==> config.mk <==
export PLATFORM = ihp-sg13g2
export DESIGN_NAME = expr_sig_collector
export DESIGN_NICKNAME = d
export VERILOG_FILES = /design/src/rtl/expr_sig_collector.sv
export SDC_FILE = /design/constraint.sdc
export NUM_CORES = 1
export LEC_CHECK = 0
export BUFFER_PORTS_ARGS = -buffer_cell sg13g2_buf_2
export CAP_MARGIN = 20
export CORE_ASPECT_RATIO = 1.75
export CORE_MARGIN = 25
export CORE_UTILIZATION = 54
export CTS_BUF_LIST = sg13g2_buf_4 sg13g2_buf_8 sg13g2_buf_16
export CTS_CLUSTER_DIAMETER = 100
export DETAILED_ROUTE_END_ITERATION = 12
export PLACE_DENSITY_LB_ADDON = 0.08
export SLEW_MARGIN = 20
export SYNTH_ARGS = -nofsm -noshare
export SYNTH_HDL_FRONTEND = slang
export SYNTH_SLANG_ARGS = --single-unit
export TNS_END_PERCENT = 50
==> constraint.sdc <==
create_clock -name clk -period 3.3 [get_ports clk]
set_clock_uncertainty 0.2 [all_clocks]
set_input_delay 0.66 -clock clk [delete_from_list [all_inputs] [get_ports clk]]
set_output_delay 0.66 -clock clk [all_outputs]
set_load 0.01 [all_outputs]
==> src/rtl/expr_sig_collector.sv <==
// expr_sig_collector: compacts a run of 90-bit expression results into a
// 32-bit MISR signature, counting accepted vectors until VEC_COUNT is reached.
// Optional golden-signature compare (golden/pass/fail ports) is built in when
// the macro EXPR_SIG_CMP_EN is defined; the default build leaves it out.
module expr_sig_collector #(
    parameter int          VEC_COUNT = 256,
    parameter logic [31:0] POLY      = 32'h04C11DB7,
    parameter logic [31:0] SEED      = 32'hFFFFFFFF
) (
    input  logic        clk,
    input  logic        reset_n,
    input  logic        start,
    input  logic        in_valid,
    input  logic [89:0] in_y,
    output logic        in_ready,
    output logic        busy,
    output logic        done,
    output logic [15:0] count,
    output logic [31:0] signature
`ifdef EXPR_SIG_CMP_EN
    ,
    input  logic [31:0] golden,
    output logic        pass,
    output logic        fail
`endif
);

    // Count value whose accept completes the run.
    localparam logic [15:0] LAST_CNT = 16'(VEC_COUNT - 1);

    typedef enum logic [1:0] {
        IDLE = 2'd0,
        RUN  = 2'd1,
        DONE = 2'd2
    } state_t;

    state_t      state;
    state_t      state_nxt;
    logic        accept;
    logic        run_start;
    logic [31:0] sig_nxt;
    logic [15:0] cnt_nxt;

    // XOR-fold of the 90-bit result down to the 32-bit MISR input width.
    function automatic logic [31:0] fold(input logic [89:0] y);
        return y[31:0] ^ y[63:32] ^ {6'b0, y[89:64]};
    endfunction

    // One MISR shift with polynomial feedback and parallel data injection.
    function automatic logic [31:0] misr_step(input logic [31:0] s, input logic [31:0] f);
        return {s[30:0], 1'b0} ^ (s[31] ? POLY : 32'h0) ^ f;
    endfunction

    assign accept    = in_valid && in_ready;
    assign run_start = start && (state != RUN);

    // State register.
    always_ff @(posedge clk or negedge reset_n) begin
        if (!reset_n) begin
            state <= IDLE;
        end else begin
            state <= state_nxt;
        end
    end

    // Next-state logic: start leaves IDLE/DONE, the final accept ends the run.
    always_comb begin
        state_nxt = state;
        case (state)
            IDLE: if (start) state_nxt = RUN;
            RUN:  if (accept && (count == LAST_CNT)) state_nxt = DONE;
            DONE: if (start) state_nxt = RUN;
            default: state_nxt = IDLE;
        endcase
    end

    // State-decoded outputs.
    always_comb begin
        busy     = (state == RUN);
        in_ready = (state == RUN);
        done     = (state == DONE);
    end

    // Next signature/count: reload on start, fold in one vector per accept, else hold.
    always_comb begin
        sig_nxt = signature;
        cnt_nxt = count;
        if (run_start) begin
            sig_nxt = SEED;
            cnt_nxt = 16'd0;
        end else if (accept) begin
            sig_nxt = misr_step(signature, fold(in_y));
            cnt_nxt = count + 16'd1;
        end
    end

    // Signature and count registers.
    always_ff @(posedge clk or negedge reset_n) begin
        if (!reset_n) begin
            signature <= SEED;
            count     <= 16'd0;
        end else begin
            signature <= sig_nxt;
            count     <= cnt_nxt;
        end
    end

`ifdef EXPR_SIG_CMP_EN
    // Verdict registers track the signature entering DONE, so they are valid with done and clear on start.
    always_ff @(posedge clk or negedge reset_n) begin
        if (!reset_n) begin
            pass <= 1'b0;
            fail <= 1'b0;
        end else begin
            pass <= (state_nxt == DONE) && (sig_nxt == golden);
            fail <= (state_nxt == DONE) && (sig_nxt != golden);
        end
    end
`endif

endmodule

# Word level (Yosys, flattened, before mapping)
# Index checks and enable logic that the tools add are counted.
dict set report totals {
  register_bits 50
  out_inout_bits 51
  elab_cells 29
}
dict set report op_classes {
  addsub 1
  eq_ne 6
  mux 8
  bitwise_logic 4
  n_reduce_logical 7
}
# cell n
set ops {}
lappend ops {{$mux W32} 2}
lappend ops {{$xor A32 B32 Y32} 2}
lappend ops {{$mux W16} 2}
lappend ops {{$xor A32 B26 Y32} 1}
lappend ops {{$xor A32 B27 Y32} 1}
lappend ops {{$mux W27} 1}
lappend ops {{$add A16 B1 Y16 const B} 1}
lappend ops {{$eq A16 B8 Y1 const B} 1}
lappend ops {{$ne A2 B1 Y1 const B} 3}
lappend ops {{$mux W2} 2}
lappend ops {{$pmux W2 S2} 1}
lappend ops {{$logic_and A1 B1 Y1} 3}
lappend ops {{$eq A2 B1 Y1 const B} 1}
lappend ops {{$eq A2 B2 Y1 const B} 1}
lappend ops {{$logic_not A2 Y1} 1}
lappend ops {{$reduce_and A2 Y1} 1}
lappend ops {{$reduce_bool A2 Y1} 1}
lappend ops {{$reduce_or A2 Y1} 1}

# Logic depth before layout (Yosys ltp)
# Gate-level depths: netlist (run 1).
dict set report depth {
  word_depth 5
  ltp_mapped 7
  depth_no_buf 5
}

# Least setup slack after synthesis (run 1)
# OpenSTA, ideal clock, no wires.
dict set report synth_path {
  path_type {input-to-reg}
  startpoint {input port in_valid}
  endpoint {register count[15]}
  arrival_ns 1.337
  required_time_ns 2.978
  path_slack_ns 1.642
  stages 6
  cell_sequence {nand3b_1 buf_1 or3_1 buf_4 nor4_2 mux2_1}
}
dict set report synth_between {
  elab_chain_cells 2
}
# element line
set synth_rtl {}
lappend synth_rtl {{start: declaration} 13} ;# input logic in_valid,
lappend synth_rtl {{$logic_and A1 B1 Y1} 54} ;# assign accept = in_valid && in_ready;
lappend synth_rtl {{$reduce_bool A2 Y1 (no source line)} -}
lappend synth_rtl {{end signal: assignment} 104} ;# count <= cnt_nxt;
lappend synth_rtl {{end: declaration} 18} ;# output logic [15:0] count,
# Every way passes these cells.
# A chain may end at the register's enable or synchronous reset.

# Final worst setup path (run 1)
dict set report layout_path {
  startpoint {input port in_valid}
  endpoint {register count[7]}
}
# The elaborated chain is that of the path after synthesis.

==> results of run 1 <==
==> power by group through the flow <==
stage / sequential [W] / clock, W / combinational [W]
2_1_floorplan: 0.00119 / 0 / 0.000489
3_3_place_gp: 0.00122 / 0 / 0.000747
3_5_place_dp: 0.00123 / 0 / 0.000763
4_1_cts: 0.00122 / 0.000242 / 0.000766
5_1_grt: 0.00123 / 0.000261 / 0.000842
6_report: 0.00121 / 0.000236 / 0.000752
==> kinds of logic (layout without fill, tap and decap cells) <==
family	after synthesis	count (layout)	share of synthesized area [%]
DFF	50	50	43.97
buffers and inverters	57	222	6.352
muxes	6	6	1.954
and+or+nand+nor	80	80	12.18
xor gates and xnor gates	109	109	28.40
AOI/OAI and AO/OA	43	43	7.134
==> sequential cells by signal, indices dropped and copies added, names as in the netlist <==
register / count
count: 16
state: 2
signature: 32
==> worst max path at each step <==
stage / slack [ns] / to / start / cells after the start
CTS: 1.59 / count[7] / in_valid / 7
global placement: 1.41 / count[7] / in_valid / 7
finish: 1.57 / count[7] / in_valid / 7
floorplan: 1.64 / count[15] / in_valid / 6
global route: 1.50 / count[7] / in_valid / 7
detailed placement: 1.35 / count[7] / in_valid / 7
==> stage by stage <==
stage          util, %  cells  power, W  setup WS, ns
6_report         69.99    510  0.002199         1.565
5_1_grt          69.99    510  0.002337         1.503
4_1_cts          69.99    510  0.002225         1.589
3_5_place_dp     68.37    495  0.001989         1.349
3_3_place_gp     68.37    495  0.001969         1.412
2_1_floorplan        -    345  0.001676         1.642
==> cell type report <==
type	count	area [um^2]
Fill cell	503	3030
Timing Repair Buffer	165	1459
Inverter	42	228.6
Multi-Input combinational cell	238	2767
Sequential cell	50	2449
Clock buffer	9	130.6
Clock inverter	6	32.66
==> synth_stat cells <==
cell,count
xnor2_1,108
dfrbpq_1,50
inv_1,42
nand2_1,40
o21ai_1,39
nor2_1,18
buf_1,9
mux2_1,6
buf_2,5
nand4_1,4
nor3_1,4
nor4_1,3
a21o_1,2
a21oi_1,2
nand3_1,2
nand3b_1,2
nor4_2,2
or3_1,2
buf_4,1
nand2b_1,1
nor2b_1,1
or3_2,1
xor2_1,1
==> critical path, cell delays in order <==
cell and delay (ns):
buf_2 0.06, nand3b_1 0.10, buf_1 0.19, buf_1 0.19, nor3_1 0.20, nand2_1 0.11, mux2_1 0.15
==> metal layers <==
| metal | vias to the layer above | part of all wire [%] | global-route usage (%) |
|---|---|---|---|
| Metal1 | 1439 | - | - |
| Metal2 | 1137 | 55 | 19.67 |
| Metal3 | 25 | 43 | 11.71 |
| Metal4 | 0 | 1.2 | 0 |
| Metal5 | - | 0 | 0 |
==> metrics.txt, run 1 <==
run status=complete, no violations; Metal3 Wirelength=roughly 5500 um; drt via density=slightly above 5; root buffer cell=buf_4; 1st-iter DRT viols=90; top fanout value on the critical path=8; largest net degree at the start of global routing=9; # diodes=0; Hold Crit Class=reg2reg; Final Cycle Share=52.56%; combinational power share=around 34%; slew margin rel.=82.47%; WL final=approximately 13,000 um; HP Start=signature[30]; Final Net Count=600; FP Rows=35; Net Sw Frac=between 20% and 30%; CP Capture Type=flop; clock share of power=10.7%; Placement Cell Area=between 0.006 and 0.007 mm^2; CTS tree=built; PwrDens=a little over 300 mW/mm^2; PostCTS Resize Cnt=0; hold depth=2; max cap viols=0; most frequent cells in the layout=buf_2 (144), xnor2_1 (108), dfrbpq_1 (50); antenna violations before repair=0; Metal2 WL=approximately 7000 um; internal power=approximately 0.0016 W; synthesized cell area=between 0.005 and 0.006 mm^2; Seq pwr share=55.1%; global placement routability congestion=about 0.56; Setup TNS Final=0 ns; CTS Buf Count=9; Vias=around 2,600; global route overflow=0; WL Metal4=about 160 um; clock buffer depth=2; CP Class=in2reg; Total GRT Usage=between 7 and 8%; Final setup viols=0; Max Fclk=slightly below 600 MHz; Net Switching=between 0.0006 and 0.0007 W; Layout area overhead=26.87%; final hold vios=0; Synth cell types=23; H-tree levels=3; RSZ-0062 raised after global routing=false; Post-CTS Setup Bufs=0; TAP cells=0; first-pass GRT wire length=19,320 um; worst hold slack=~0.089 ns; IO buf count=144; Die Y=approximately 180 um; leakage=between 200 and 250 nW; drc violations=0; worst-margin pin slew=0.4395 ns; net count after synthesis=roughly 440; Mapped Cells=345; CTS Hold Bufs=0; startpoint types=primary input; final instance area=0.007067 mm^2; most common cell after layout, fill and taps aside=buf_2; Post-DP HPWL=roughly 11,000 um; post-synthesis sequential area ratio=approximately 44%; vias in the first global route=between 2,000 and 3,000; share of cells above drive strength 1=30.59%; reg2reg start=count[2]; fin. max-slew vios=0; CTS sink count=50; Syn Area/Cell=around 16 um^2; hold worst-path end=signature[30]; Crit path arrival time=between 1.5 and 2 ns; ranking of synthesized cells by area=dfrbpq_1 (44%), xnor2_1 (28%), o21ai_1 (6.4%); Max IR drop VDD=3.082 mV; min Tclk post-route=between 1.5 and 2 ns; Yosys warnings=1; clock slew at reported path FFs=roughly 0.05 ns; post-synth top area share=43.97%; wire per inst=24.96 um; Core ar.=0.01010 mm^2; drt first pass iters=4; initial core utilization=55.17%; FF-to-FF path depth=4; FF-to-FF End=count[15]; Synth area leader=dfrbpq_1; I/O pin total=between 100 and 150; Die ar.=about 0.023 mm^2; R2R Setup Slk=~1.7 ns; post-route ant nets=0; worst skew pair latency=between 0.2 and 0.25 ns; register bit count reported by yosys=50; max-fanout violation count=0; Required @ worst endpoint=roughly 3.2 ns; Die X=around 130 um
Power figures use the tool's default switching activity.
==> run 2, diff against run 1 <==
--- a/config.mk
+++ b/config.mk
@@ -9,7 +9,7 @@
 export CAP_MARGIN = 20
 export CORE_ASPECT_RATIO = 1.75
 export CORE_MARGIN = 25
-export CORE_UTILIZATION = 54
+export CORE_UTILIZATION = 50
 export CTS_BUF_LIST = sg13g2_buf_4 sg13g2_buf_8 sg13g2_buf_16
 export CTS_CLUSTER_DIAMETER = 100
 export DETAILED_ROUTE_END_ITERATION = 12
==> constraint.sdc (replaced) <==
create_clock -name clk -period 1.7 [get_ports clk]
set_clock_uncertainty 0.2 [all_clocks]
set_input_delay 0.34 -clock clk [delete_from_list [all_inputs] [get_ports clk]]
set_output_delay 0.34 -clock clk [all_outputs]
set_load 0.01 [all_outputs]
==> run 2 against run 1 <==
  * Worst setup slack got worse by 1.3 ns
  * First-iteration DRC count rose by 42%
  * Sequential share of layout area down 0.45 points
  * Critical path depth did not move
  * Routed wire length fell by 0.99%
  * Non-clock buffer count grew 11
  * Count of clock-buffer cells in the layout unchanged
  * Clock power increased by 93%
  * Final area is 1.3% higher
  * Cell count increased by 2.2%
  * Utilization decreased by 3.6 points
  * Global-route usage down 0.58 points
  * Critical path type is now reg2reg
  * Largest power group unchanged
==> metrics.txt, run 2 (synthesis results as in run 1) <==
run status=complete, no violations; Die Y=189.6 um (+2.9%); Crit path arrival time=1.32 ns (-0.33 ns); Largest regs=signature x32, count x16, state x2; fin. max-slew vios=0 (unchanged); min Tclk post-route=between 1 and 1.5 ns; combinational power share=34.2% (about the same); drt first pass iters=4 (unchanged); Seq pwr share=55.2% (about the same); top fanout value on the critical path=8 (unchanged); FF-to-FF End=count[1]; global routing's busiest layer=Metal2; startpoint types=flop; vias in the first global route=2,842 (+1.8%); CTS sink count=50 (unchanged); most common cell after layout, fill and taps aside=buf_2; worst hold slack=0.09351 ns (+0.004547 ns); antenna violations before repair=0 (unchanged); Final Net Count=611 (+1.8%); drt via density=4.893 (-4.1%); max-fanout violation count=0 (unchanged); Required @ worst endpoint=1.61 ns (-1.61 ns); final hold vios=0 (unchanged); Total GRT Usage=7.048% (-0.58 points); CP Capture Type=flop; Global Route Metal4 Usage=0% (unchanged); share of cells above drive strength 1=30.71% (+0.12 points); TAP cells=0 (unchanged); CTS tree=built; PwrDens=595.9 mW/mm^2 (+92%); Final Cycle Share=between 80% and 90%; post-route ant nets=0 (unchanged); Top reg by flops=signature; Die ar.=0.02461 mm^2 (+5.3%); Net Sw Frac=27.66% (-0.20 points); CP Class=reg2reg; Design Power=0.004266 W (+94%); Vias=2,549 (-2.0%); GR Util Metal3=10.85% (-0.86 points); clock share of power=10.7% (about the same); worst-margin pin slew=0.2722 ns (-0.1672 ns); global placement routability congestion=0.5441 (-2.7%); Die X=129.8 um (+2.4%); wire per inst=24.20 um (-3.1%); number of flip-flops in the largest register=32 (unchanged); Hold Crit Class=reg2reg; worst slack, placed=0.1622 ns (-1.186 ns); CTS Hold Bufs=0 (unchanged); clock slew at reported path FFs=0.05 ns (about the same); drc violations=0 (unchanged); first-pass GRT wire length=19,350 um (+0.19%); Max Fclk=between 700 and 800 MHz; worst skew pair latency=0.23 ns (about the same); largest net degree at the start of global routing=9 (unchanged); global route overflow=0 (unchanged); Final setup viols=0 (unchanged); Metal2 usage=18.20% (-1.5 points); Post-CTS Setup Bufs=0 (unchanged); reg2reg start=state[0]; HP Start=signature[30]; slew margin rel.=89.14% (+6.7 points); Core ar.=0.01078 mm^2 (+6.7%); Max IR drop VDD=8.632 mV (+180%); WL final=12,610 um (-0.99%); leakage=262.4 nW (+13%); Final Core Density=66.43% (-3.6 points); IO buf count=144 (unchanged); 1st-iter DRT viols=128 (+42%); I/O pin total=145 (unchanged); max cap viols=0 (unchanged); clock buffer depth=2 (unchanged); most frequent cells in the layout=buf_2 (147), xnor2_1 (108), dfrbpq_1 (50); H-tree levels=3 (unchanged); Post-DP HPWL=10,940 um (-0.76%); # diodes=0 (unchanged); PostCTS Resize Cnt=0 (unchanged); FP Rows=36 (+2.9%); hold worst-path end=signature[30]; initial core utilization=51.68% (-3.5 points); CTS Buf Count=9 (unchanged); RSZ-0062 raised after global routing=false; Net Switching=0.001180 W (+93%); R2R Setup Slk=0.29 ns (-1.39 ns); FF-to-FF path depth=7 (+3); hold depth=2 (unchanged); root buffer cell=buf_4; internal power=0.003086 W (+95%); Final Worst Setup Slack=0.2928 ns (-1.273 ns); Setup TNS Final=0 ns (unchanged); Layout area overhead=28.53%
## run 2: cell count changes in the layout (fill, tap and decap cells not counted)
cell   before  now
buf_4       9   10
buf_1      21   28
buf_2     144  147
## run 2: area by class of cell
type                    count  area [um^2]
multi-input cells         238         2767
clock inverters             6        32.66
repair buffers            176         1551
flip-flops and latches     50         2449
fillers                   579         3618
clock buffers               9        130.6
inverters                  42        228.6
## run 2: worst max path at each step
stage                        start             to  slack [ns]
after floorplan           in_valid      count[15]        0.36
after global routing      state[0]       count[1]        0.18
after CTS                 state[0]       count[1]        0.28
after detailed placement  in_valid  signature[27]        0.16
final                     state[0]       count[1]        0.29
after global placement    in_valid  signature[31]        0.23
## run 2: power by group through the flow
stage               Clock (W)  Sequential, W  Combinational, W
floorplan                   0        0.00230          0.000949
global placement            0        0.00238           0.00145
detailed placement          0        0.00238           0.00148
CTS                  0.000474        0.00236           0.00149
global route         0.000512        0.00240           0.00164
finish               0.000455        0.00235           0.00146
## run 2: through the flow
stage               instances  area [um^2]
finish                    521         7160
global route              521         7160
CTS                       521         7160
detailed placement        506         6996
global placement          506         6996
floorplan                 345         5570
## run 2: routing by layer
layer	wire length [um]	share of wire [%]	up-vias
Metal2	7098	56	1062
Metal1	-	-	1462
Metal3	5403	43	25
Metal5	0	0	-
Metal4	103	0.82	0
## run 2: worst max-delay path, cell delays in order (launching register included)
cell and delay, ns:
dfrbpq_1 0.21, nand2b_1 0.10, inv_1 0.11, mux2_1 0.27, buf_2 0.15, buf_1 0.09, o21ai_1 0.10, o21ai_1 0.06
==> run 3, diff against run 2 <==
--- a/config.mk
+++ b/config.mk
@@ -9,7 +9,7 @@
 export CAP_MARGIN = 20
 export CORE_ASPECT_RATIO = 1.75
 export CORE_MARGIN = 25
-export CORE_UTILIZATION = 50
+export CORE_UTILIZATION = 45
 export CTS_BUF_LIST = sg13g2_buf_4 sg13g2_buf_8 sg13g2_buf_16
 export CTS_CLUSTER_DIAMETER = 100
 export DETAILED_ROUTE_END_ITERATION = 12
==> constraint.sdc (replaced) <==
create_clock -name clk -period 1.2 [get_ports clk]
set_clock_uncertainty 0.2 [all_clocks]
set_input_delay 0.24 -clock clk [delete_from_list [all_inputs] [get_ports clk]]
set_output_delay 0.24 -clock clk [all_outputs]
set_load 0.01 [all_outputs]
==> run 3 against run 2 <==
  * The run now ends with negative setup slack unresolved
  * Non-clock buffer count up 26
  * Via count up 6.2%
  * Routed wire length up 4.8%
  * Clock power up 120%
  * Sequential cell count unchanged
  * Global-route usage down 0.30 points
  * Cell count up 5.0%
  * Critical path type unchanged
  * Critical endpoint is now count[12]
  * Largest power group unchanged
==> metrics.txt, run 3 (synthesis results as in run 1) <==
vias in the first global route=2,855 (+0.46%); CTS Buf Count=9 (unchanged); top fanout value on the critical path=4 (-4); share of cells above drive strength 1=37.11% (+6.4 points); Die Y=197.2 um (+4.0%); leakage=318.1 nW (+21%); max-fanout violation count=0 (unchanged); Final Net Count=637 (+4.3%); Core ar.=0.01200 mm^2 (+11%); Worst setup startpoint=count[6]; global route overflow=0 (unchanged); IO buf count=144 (unchanged); largest net degree at the start of global routing=9 (unchanged); Layout area overhead=39.58%; Final Worst Setup Slack=-0.06708 ns (-0.3599 ns); startpoint types=flop; Top reg by flops=signature; most common cell after layout, fill and taps aside=buf_2; worst-margin pin slew=0.2273 ns (-0.04494 ns); antenna violations before repair=0 (unchanged); post-route ant nets=0 (unchanged); violated checks=negative setup slack; final hold vios=0 (unchanged); PwrDens=840.5 mW/mm^2 (+41%); I/O pin total=145 (unchanged); CP Capture Type=flop; Hold Crit Class=reg2reg; Final Core Density=64.81% (-1.6 points); Total GRT Usage=6.744% (-0.30 points); Crit path arrival time=1.12 ns (-0.20 ns); H-tree levels=3 (unchanged); Die X=134.1 um (+3.3%); first-pass GRT wire length=19,430 um (+0.37%); FF-to-FF End=count[12]; non-filler cells in the finished layout=547 (+5.0%); Final Cycle Share=105.6% (+23 points); initial core utilization=46.43% (-5.3 points); CTS Hold Bufs=0 (unchanged); Placed Cells=524 (+3.6%); wire per inst=24.16 um (-0.16%); drc violations=0 (unchanged); root buffer cell=buf_8; Final setup viols=3 (+3); CP endpoint=count[12]; FP Rows=38 (+5.6%); Die ar.=0.02644 mm^2 (+7.4%); Post-DP HPWL=11,220 um (+2.6%); Vias=2,708 (+6.2%); clock buffer depth=2 (unchanged); Largest regs=signature x32, count x16, state x2; max cap viols=0 (unchanged); drt first pass iters=4 (unchanged); RSZ-0062 raised after global routing=true; fin. max-slew vios=0 (unchanged); CTS tree=built; hold depth=2 (unchanged); TAP cells=0 (unchanged); clock slew at reported path FFs=0.03 ns (-0.02 ns); WL final=13,210 um (+4.8%); number of flip-flops in the largest register=32 (unchanged); R2R Setup Slk=-0.07 ns (-0.36 ns); reg2reg start=count[6]; min Tclk post-route=1.267 ns (-0.1401 ns); CTS sink count=50 (unchanged); drt via density=4.951 (+1.2%); slew margin rel.=90.94% (+1.8 points); global placement routability congestion=0.5641 (+3.7%); # diodes=0 (unchanged); Required @ worst endpoint=1.06 ns (-0.55 ns); most frequent cells in the layout=buf_2 (157), xnor2_1 (108), inv_1 (47); Max Fclk=789.2 MHz (+11%); 1st-iter DRT viols=123 (-3.9%); Design Power=0.006535 W (+53%); worst skew pair latency=0.17 ns (-0.06 ns); run status=complete, but fails checks; worst hold slack=0.08842 ns (-0.005093 ns); CP Class=reg2reg; FF-to-FF path depth=6 (-1); Max IR drop VDD=12.84 mV (+49%)
## run 3: cell count changes in the layout (fill, tap and decap cells not counted), moves of 3 or more
| cell | delta |
|---|---|
| dfrbpq_1 | -7 |
| buf_2 | +10 |
| buf_4 | -5 |
| buf_8 | +18 |
| nand2_1 | -3 |
| dfrbpq_2 | +7 |
| nand2_2 | +3 |
| nor3_2 | +3 |
| nor3_1 | -3 |
## run 3: through the flow
stage | setup slack (ns) | area, um^2 | setup TNS, ns
2_1_floorplan | -0.09022 | 5579 | -0.1555
3_3_place_gp | -0.1004 | 7254 | -1.798
3_5_place_dp | -0.1051 | 7254 | -2.475
4_1_cts | -0.02827 | 7532 | -0.08654
5_1_grt | -0.1232 | 7775 | -1.035
6_report | -0.06708 | 7775 | -0.1216
## run 3: final cells by class
type	instances	area, um^2
fill	616	4222
multi-input combinational	238	2827
sequential	50	2462
timing repair buffer	202	2010
inverter	42	230.4
clock buffer	9	212.3
clock inverter	6	32.66
## run 3: critical path, cell delays in order (launching register included)
cell and delay (ns):
dfrbpq_2 0.19, nand4_1 0.17, buf_2 0.15, nor4_2 0.17
buf_1 0.12, nor2_1 0.04, mux2_1 0.11
## run 3: repair_timing
action | CTS | global route
gates resized for setup | 5 | 29
pin swaps | 6 | 5
endpoints found under the setup margin | 14 | 49
setup buffers | 2 | 6
## run 3: worst min path at each step
stage	startpoint	slack, ns	to
detailed placement	signature[30]	0.08	signature[30]
floorplan	signature[27]	0.06	signature[27]
CTS	signature[30]	0.09	signature[30]
global route	signature[28]	0.11	signature[28]
finish	signature[28]	0.09	signature[28]
global placement	signature[30]	0.07	signature[30]
## run 3: where the power goes
group | switching (W) | internal (W)
Combinational | 0.00104 | 0.00118
Sequential | 0.000316 | 0.00302
Clock | 0.000414 | 0.000567
## run 3: per-layer routing
| layer | vias to the layer above | track usage, % | routed length [um] |
|---|---|---|---|
| Metal2 | 1168 | 17.42 | 7410 |
| Metal5 | - | 0 | 0 |
| Metal4 | 0 | 0 | 107 |
| Metal1 | 1514 | - | - |
| Metal3 | 26 | 10.29 | 5697 |
